===== src/rtl/crc_pkg.sv =====
// rtl/crc_pkg.sv - shared FSM encoding, standard CRC presets and bit-reverse helpers
package crc_pkg;

  typedef enum logic [1:0] {
    ST_IDLE = 2'd0,
    ST_RUN  = 2'd1,
    ST_OUT  = 2'd2
  } crc_state_e;

  localparam logic [31:0] CRC32_POLY         = 32'h04C1_1DB7;
  localparam logic [31:0] CRC32_INIT         = 32'hFFFF_FFFF;
  localparam logic [31:0] CRC32_XOROUT       = 32'hFFFF_FFFF;
  localparam logic [31:0] CRC32_MPEG2_POLY   = 32'h04C1_1DB7;
  localparam logic [31:0] CRC32_MPEG2_INIT   = 32'hFFFF_FFFF;
  localparam logic [31:0] CRC32_MPEG2_XOROUT = 32'h0000_0000;
  localparam logic [15:0] CRC16_CCITT_POLY   = 16'h1021;
  localparam logic [15:0] CRC16_CCITT_INIT   = 16'hFFFF;
  localparam logic [15:0] CRC16_CCITT_XOROUT = 16'h0000;

  function automatic logic [7:0] rev8(input logic [7:0] b);
    logic [7:0] r;
    for (int i = 0; i < 8; i++) r[i] = b[7-i];
    return r;
  endfunction

  // Reverses the low w bits of x; result is right-aligned.
  function automatic logic [31:0] rev_w(input logic [31:0] x, input int unsigned w);
    logic [31:0] r;
    for (int i = 0; i < 32; i++) r[i] = x[31-i];
    return r >> (32 - w);
  endfunction

endpackage


===== src/rtl/crc_byte_step.sv =====
// rtl/crc_byte_step.sv - folds one byte into a CRC register, MSB-first, eight unrolled shifts
module crc_byte_step #(
  parameter int W = 32
) (
  input  logic [W-1:0] crc,
  input  logic [7:0]   data_byte,
  input  logic [W-1:0] poly,
  output logic [W-1:0] crc_next
);

  logic [W-1:0] work;

  always_comb begin
    work = crc;
    for (int i = 0; i < 8; i++) begin
      if (work[W-1] ^ data_byte[7-i]) work = (work << 1) ^ poly;
      else                            work = work << 1;
    end
    crc_next = work;
  end

endmodule


===== src/rtl/crc_stream_engine.sv =====
// rtl/crc_stream_engine.sv - one-frame-at-a-time CRC over 32-bit beats, four byte steps per cycle
module crc_stream_engine
  import crc_pkg::*;
#(
  parameter int DATA_WIDTH = 32,
  parameter int CRC_WIDTH  = 32
) (
  input  logic                  crc_clk,
  input  logic                  crc_rst,
  input  logic [CRC_WIDTH-1:0]  cfg_poly,
  input  logic [CRC_WIDTH-1:0]  cfg_init,
  input  logic [CRC_WIDTH-1:0]  cfg_xorout,
  input  logic                  cfg_refin,
  input  logic                  cfg_refout,
  input  logic                  start,
  input  logic                  s_valid,
  output logic                  s_ready,
  input  logic [DATA_WIDTH-1:0] s_data,
  input  logic [3:0]            s_keep,
  input  logic                  s_last,
  output logic                  m_valid,
  input  logic                  m_ready,
  output logic [CRC_WIDTH-1:0]  m_crc,
  output logic [31:0]           byte_cnt,
  output logic                  busy,
  output logic                  keep_err
);

  crc_state_e state, state_next;

  logic [CRC_WIDTH-1:0] crc_q, poly_q, xorout_q;
  logic                 refin_q, refout_q;
  logic                 cfg_ld, beat_acc, out_ld;
  logic [3:0]           lane_en;
  logic [2:0]           lane_cnt;
  logic                 keep_bad;
  logic [CRC_WIDTH-1:0] chain [5];
  logic [CRC_WIDTH-1:0] crc_fold, crc_final;
  logic [31:0]          fold_rev;

  // Only the run of enabled lanes starting at lane 0 is folded.
  assign lane_en  = {&s_keep[3:0], &s_keep[2:0], &s_keep[1:0], s_keep[0]};
  assign lane_cnt = {2'b0, lane_en[0]} + {2'b0, lane_en[1]} + {2'b0, lane_en[2]} + {2'b0, lane_en[3]};
  assign keep_bad = (s_keep != lane_en);

  assign chain[0] = crc_q;

  for (genvar g = 0; g < 4; g++) begin : g_lane
    logic [7:0]           lane_byte;
    logic [CRC_WIDTH-1:0] stepped;

    assign lane_byte = refin_q ? rev8(s_data[8*g +: 8]) : s_data[8*g +: 8];

    crc_byte_step #(.W(CRC_WIDTH)) u_step (
      .crc       (chain[g]),
      .data_byte (lane_byte),
      .poly      (poly_q),
      .crc_next  (stepped)
    );

    assign chain[g+1] = lane_en[g] ? stepped : chain[g];
  end

  assign crc_fold  = chain[4];
  assign fold_rev  = rev_w(32'(crc_fold), CRC_WIDTH);
  assign crc_final = (refout_q ? fold_rev[CRC_WIDTH-1:0] : crc_fold) ^ xorout_q;

  always_ff @(posedge crc_clk or posedge crc_rst) begin
    if (crc_rst) state <= ST_IDLE;
    else         state <= state_next;
  end

  always_comb begin
    state_next = state;
    s_ready    = 1'b0;
    m_valid    = 1'b0;
    busy       = 1'b0;
    cfg_ld     = 1'b0;
    beat_acc   = 1'b0;
    out_ld     = 1'b0;
    case (state)
      ST_IDLE: begin
        if (start) begin
          cfg_ld     = 1'b1;
          state_next = ST_RUN;
        end
      end
      ST_RUN: begin
        s_ready  = 1'b1;
        busy     = 1'b1;
        beat_acc = s_valid;
        if (s_valid && s_last) begin
          out_ld     = 1'b1;
          state_next = ST_OUT;
        end
      end
      ST_OUT: begin
        m_valid = 1'b1;
        busy    = 1'b1;
        if (m_ready) state_next = ST_IDLE;
      end
      default: state_next = ST_IDLE;
    endcase
  end

  // Config is captured on start so mid-frame cfg_* changes cannot corrupt the running CRC.
  always_ff @(posedge crc_clk or posedge crc_rst) begin
    if (crc_rst) begin
      crc_q    <= '0;
      poly_q   <= '0;
      xorout_q <= '0;
      refin_q  <= 1'b0;
      refout_q <= 1'b0;
      byte_cnt <= '0;
      keep_err <= 1'b0;
      m_crc    <= '0;
    end else begin
      if (cfg_ld) begin
        crc_q    <= cfg_init;
        poly_q   <= cfg_poly;
        xorout_q <= cfg_xorout;
        refin_q  <= cfg_refin;
        refout_q <= cfg_refout;
        byte_cnt <= '0;
        keep_err <= 1'b0;
      end
      if (beat_acc) begin
        crc_q    <= crc_fold;
        byte_cnt <= byte_cnt + 32'(lane_cnt);
        if (keep_bad) keep_err <= 1'b1;
      end
      if (out_ld) m_crc <= crc_final;
    end
  end

endmodule


===== config.mk =====
export PLATFORM = ihp-sg13g2
export DESIGN_NAME = crc_stream_engine
export DESIGN_NICKNAME = d
export VERILOG_FILES = /design/src/rtl/crc_pkg.sv /design/src/rtl/crc_byte_step.sv /design/src/rtl/crc_stream_engine.sv
export SDC_FILE = /design/constraint.sdc
export NUM_CORES = 2
export LEC_CHECK = 0
export ABC_AREA = 0
export BUFFER_PORTS_ARGS = -buffer_cell sg13g2_buf_2
export CORE_AREA = 30 30 292 426
export CTS_CLUSTER_DIAMETER = 60
export CTS_CLUSTER_SIZE = 8
export DETAILED_ROUTE_END_ITERATION = 6
export DIE_AREA = 0 0 322 456
export PLACE_DENSITY = 0.7
export SLEW_MARGIN = 20
export SYNTH_ARGS = -nofsm -noshare
export SYNTH_HDL_FRONTEND = slang
export SYNTH_SLANG_ARGS = --single-unit

===== constraint.sdc =====
create_clock -name crc_clk -period 17.75 [get_ports crc_clk]
set_input_delay 2.6625 -clock crc_clk [delete_from_list [all_inputs] [get_ports crc_clk]]
set_output_delay 2.6625 -clock crc_clk [all_outputs]
set_load 0.01 [all_outputs]

* Yosys cells after proc, flatten, opt, wreduce, memory -nomap -nowiden
Cells that the tools add are included.
Storage, ports and cells: input port bits 140, register bits after elaboration 165, output and inout port bits 68, logic and storage cells 152
Cells by class: bitwise logic cells 65, add/sub/neg operators 4, reductions and logical operators 8, muxes and demuxes 60, equal/unequal tests 6
Operators with widths (number):
- $mux W32 | 41
- $xor A32 B32 Y32 | 33
- $add A32 B3 Y32 | 1
- $mux W8 | 4
- $xor A1 B1 Y1 | 32
- $mux W1 | 11
- $mux W2 | 3
- $ne A2 B2 Y1 const B | 3
- $pmux W2 S3 | 1
- $reduce_and A3 Y1 | 2
- $reduce_and A4 Y1 | 1
- $add A2 B1 Y3 | 1
- $add A3 B1 Y3 | 1
- $ne A3 B3 Y1 | 1
- $add A1 B1 Y2 | 1
- $eq A2 B1 Y1 const B | 1
- $eq A2 B2 Y1 const B | 1
- $logic_not A2 Y1 | 1
- $reduce_and A2 Y1 | 1
- $reduce_bool A2 Y1 | 1
- $reduce_or A2 Y1 | 1
- $logic_and A1 B1 Y1 | 1

* Logic depth before layout (Yosys ltp)
depth in word-level cells 71, gate-level depth with buffers 80, depth with buffers taken out 51

* By module
From an unflattened synthesis, not the netlist that was laid out.
Unflattened totals: cell total of the unflattened synthesis 3949, area, all modules 52173.5 um2
By module, submodules not included:
- crc_byte_step | instances 4, cells each 678, seq. area each 0.0 um2, area each 8017.8 um2
- crc_stream_engine | instances 1, cells each 1237, seq. area each 8083.2 um2, area each 20102.5 um2

* Least setup slack after synthesis
No wires, ideal clock.
kind in2reg, start point input s_data[6], end point register m_crc[12], slack 6233 ps, data required time 17622 ps, stages on the path 72, arrival 11389 ps, library setup time 128 ps, buffers on the path 22, cells stage by stage mux2_2 -> buf_8 -> mux2_2 -> buf_4 -> a21o_1 -> nand4_1 -> xnor2_1 -> buf_4 -> mux2_1 -> and3_2 -> buf_4 -> or4_1 -> mux2_1 -> a22oi_1 -> and3_1 -> buf_4 -> o21ai_1 -> xnor2_1 -> (+36 left out) -> buf_8 -> xor2_1 -> nand2_1 -> xnor2_1 -> xor2_1 -> xor2_1 -> buf_4 -> mux2_1 -> buf_2 -> a21o_1 -> buf_8 -> buf_8 -> and3_1 -> xnor2_1 -> xnor2_1 -> mux4_1 -> xor2_1 -> o21ai_1
Between the ends: cells in the longest elaborated chain, start to end 69, elaborated cells between the ends (all ways) 99, classes of those cells mux: 37; bitwise: 62
RTL lines:
- start, declared | line crc_stream_engine.sv:18 | input logic [DATA_WIDTH-1:0] s_data,
- $mux W8 (*) | line crc_stream_engine.sv:52 | assign lane_byte = refin_q ? rev8(s_data[8*g +: 8]) : s_data[8*g +: 8];
- $xor A1 B1 Y1 | line crc_byte_step.sv:16 | if (work[W-1] ^ data_byte[7-i]) work = (work << 1) ^ poly;
- $mux W32 | line crc_byte_step.sv:16
- $xor A32 B32 Y32 or $xor A1 B1 Y1 (tied branches) | line crc_byte_step.sv:16
- $mux W32 | line crc_byte_step.sv:16
- $xor A32 B32 Y32 or $xor A1 B1 Y1 (tied branches) | line crc_byte_step.sv:16
- $mux W32 | line crc_byte_step.sv:16
- $xor A32 B32 Y32 or $xor A1 B1 Y1 (tied branches) | line crc_byte_step.sv:16
- (+53 left out)
- $mux W32 | line crc_byte_step.sv:16
- $xor A32 B32 Y32 or $xor A1 B1 Y1 (tied branches) | line crc_byte_step.sv:16
- $mux W32 | line crc_byte_step.sv:16
- $xor A32 B32 Y32 or $xor A1 B1 Y1 (tied branches) | line crc_byte_step.sv:16
- $mux W32 | line crc_byte_step.sv:16
- $mux W32 (*) | line crc_stream_engine.sv:61 | assign chain[g+1] = lane_en[g] ? stepped : chain[g];
- $mux W32 (*) | line crc_stream_engine.sv:66 | assign crc_final = (refout_q ? fold_rev[CRC_WIDTH-1:0] : crc_fold) ^ xorout_q;
- $xor A32 B32 Y32 (*) | line crc_stream_engine.sv:66
- end signal, assigned | line crc_stream_engine.sv:132 | if (out_ld) m_crc <= crc_final;
- end, declared | line crc_stream_engine.sv:23 | output logic [CRC_WIDTH-1:0] m_crc,
Every way passes the cells marked *; elsewhere a longest branch is shown, timed or not. A chain may end at the register's enable or synchronous reset.

* Final worst setup path
start point input s_data[1], end point register m_crc[19]
Between the ends: cells in the longest elaborated chain, start to end 69, elaborated cells between the ends (all ways) 99, classes of those cells mux: 37; bitwise: 62
RTL lines (line):
- $mux W8 (*) | crc_stream_engine.sv:52
- $xor A1 B1 Y1 | crc_byte_step.sv:16
- $mux W32 | crc_byte_step.sv:16
- $xor A32 B32 Y32 or $xor A1 B1 Y1 (tied branches) | crc_byte_step.sv:16
- $mux W32 | crc_byte_step.sv:16
- $xor A32 B32 Y32 or $xor A1 B1 Y1 (tied branches) | crc_byte_step.sv:16
- $mux W32 | crc_byte_step.sv:16
- $xor A32 B32 Y32 or $xor A1 B1 Y1 (tied branches) | crc_byte_step.sv:16
- (+53 left out)
- $mux W32 | crc_byte_step.sv:16
- $xor A32 B32 Y32 or $xor A1 B1 Y1 (tied branches) | crc_byte_step.sv:16
- $mux W32 | crc_byte_step.sv:16
- $xor A32 B32 Y32 or $xor A1 B1 Y1 (tied branches) | crc_byte_step.sv:16
- $mux W32 | crc_byte_step.sv:16
- $mux W32 (*) | crc_stream_engine.sv:61
- $mux W32 (*) | crc_stream_engine.sv:66
- $xor A32 B32 Y32 (*) | crc_stream_engine.sv:66
Marks and branches as above.

==> flow_metrics.tcl <==
set metrics [dict create \
    final_core_util 0.531 \
    cp_data_required_time_ns 17.92 \
    drv_fanout 1 \
    route.detailed.drc 0 \
    grt_pass1_vias 27800 \
    start_kind "primary input" \
    hpwl_um 124000 \
    fill_cells 6190 \
    drive_gt1_frac 0.0732 \
    violations "max-fanout violations" \
    synthCells 4309 \
    tightest_slew_ns 0.691 \
    place_congestion 0.609 \
    grt_pass1_wl_um 215000 \
    dr.pass1.iters 5 \
    insertion_delay_ns 0.31 \
    yosysTopAreaCellShare 0.245 \
    gr-usage-all-layers 0.128 \
    rows 104 \
    rsz0062_at_grt "no" \
    die_w_um 322 \
    coreArea_um2 103000 \
    wire_per_inst_um 33.0 \
    maxSlewViolCount 0 \
    critical_path_arrival_ns 14.64 \
    clockRootBuffer "buf_16" \
    cts_resized 0 \
    cts_setup_buffers 0 \
    yosysWarningCount 1 \
    finalCritPeriodShare 0.816 \
    setup_viol 0 \
    ys_ff_latch 165 \
    critPathKind "in -> reg" \
    mappedNetlistArea_um2 54100 \
    cp_common_cell "xnor2_1" \
    critPathCaptureType "flip-flop" \
    max_stage_delay_ns 0.41 \
    grt_start_max_net_pins 17 \
    cap_viol_max_count 0 \
    finalClockSkew_ns 0.0194 \
    start_util 0.526 \
    antenna_cells 0 \
    critPathMaxFanout 8 \
    dieArea_um2 147000 \
    wirelength_um 148000 \
    setup-tns-final_ns 0 \
    synthFlopType "dfrbpq_1" \
    die_h_um 456 \
    cts_buffer_depth 3 \
    hold_violations 0 \
    outcome "finished, violations left" \
    num-nets-final 4619 \
    drtIter0Drc 2828 \
    yosysUniqueCellTypes 49 \
    hold_class "reg -> reg" \
    cts_buffers 49 \
    antenna_left 0 \
    synth_top_cell_by_area "xnor2_1" \
    vias 30500 \
    slew_headroom 0.724 \
    taps 0 \
    overflow 0 \
    antenna_found_initial 0 \
    cts_max_level 5 \
    vias_per_cell 6.80 \
    syn_area_per_cell_um2 12.6 \
    netlist_top_cells_count "nand2_1 (957), xnor2_1 (914), buf_1 (312)" \
    ys_top_cells_by_area "xnor2_1 (25%), dfrbpq_1 (15%), nand2_1 (13%), o21ai_1 (4.3%), mux2_1 (4.3%)" \
    syn_nets 4449 \
    area.growth.synth_to_final_pct 0.862 \
    ios 208 \
    ys_seq_area_frac 0.149 \
    crit_slowest_cell "xnor2_1" \
    fmax_mhz 69.1 \
    cts_hold_buf 0 \
    fin_crit_ns 14.48 \
    cts.clk_slew.worst_paths_ns 0.02 \
    yosysMostFrequentCell "nand2_1" \
    numPortBuffers 207 \
    numClockSinks 165 \
    cts_tree "done" \
]
==> flip-flops by register name, summed over array words and instances, names as in the netlist <==
| register | cells |
|---|---|
| xorout_q | 32 |
| refout_q | 1 |
| crc_q | 32 |
| byte_cnt | 32 |
| refin_q | 1 |
| state | 2 |
| m_crc | 32 |
| poly_q | 32 |
| keep_err | 1 |
==> cells by family (layout without fill, tap and decap cells) <==
kind of cell,count (synthesis),count (layout),share of synthesized area
DFF,165,165,0.149
muxes,164,164,0.0626
AOI/OAI and AO/OA,603,603,0.112
xor gates and xnor gates,1001,1001,0.269
and+or+nand+nor,1765,1765,0.271
buffers and inverters,611,784,0.136
==> placed cells by master (no fill, tap or decap), drive strengths merged, types with 17 or more instances in the layout <==
cell type,instances
or3,17
mux4,19
nand2b,37
mux2,145
nand2,961
dfrbpq,165
or2,23
inv,58
nand4,52
a21o,46
nor3,51
a22oi,73
nor2b,41
nand3,164
xor2,87
a221oi,39
nor2,220
xnor2,914
and2,65
o21ai,259
a21oi,186
nor4,29
buf,726
and3,61
==> through the flow <==
stage	instances	cell area (µm²)	setup slack (ns)	hold WS, ns
after floorplan	4309	54100	6.23	0.287
after global placement	4428	52300	3.67	0.275
after detailed placement	4428	52300	3.44	0.280
after CTS	4482	54600	3.77	0.286
after global routing	4482	54600	2.56	0.305
final	4482	54600	3.27	0.287
==> critical path, delay by kind of cell <==
family          cells  cell delay, ns
xor+xnor           17            3.82
simple gates       16            2.71
compound gates     11            2.20
buf+inv            11            2.05
mux                 6            1.24
==> metal layers <==
metal / global-route usage / wire (µm) / up-vias
Metal1: - / - / 14400
Metal2: 0.330 / 69000 / 14100
Metal3: 0.179 / 59100 / 1955
Metal4: 0.0224 / 19600 / 16
Metal5: 0 / 57 / -
==> final timing paths <==
path                            slack, ns                  endpoint  cells past startpoint              startpoint
worst min register to register       0.29     m_crc[22]$_DFFE_PP0P_                      2   m_crc[22]$_DFFE_PP0P_
worst max register to register       5.02     m_crc[19]$_DFFE_PP0P_                     60  poly_q[31]$_DFFE_PP0P_
worst min-delay path                 0.29     m_crc[22]$_DFFE_PP0P_                      2   m_crc[22]$_DFFE_PP0P_
worst max-delay path                 3.27     m_crc[19]$_DFFE_PP0P_                     61               s_data[1]
max in group asynchronous           13.83     poly_q[2]$_DFFE_PP0P_                      7                 crc_rst
min in group asynchronous            2.63  xorout_q[13]$_DFFE_PP0P_                      2                 crc_rst
==> final cells by class <==
class                   instances  area (µm²)  share of cell area
multi-input cells            3533       38600               0.708
clock inverters                 5        27.2            0.000499
repair buffers                677        5290              0.0969
inverters                      53         301             0.00552
flip-flops and latches        165        8080               0.148
clock buffers                  49        2220              0.0407
Power is not shown: default switching activity piles up to over one toggle a cycle in this logic, so the estimate is an artifact.
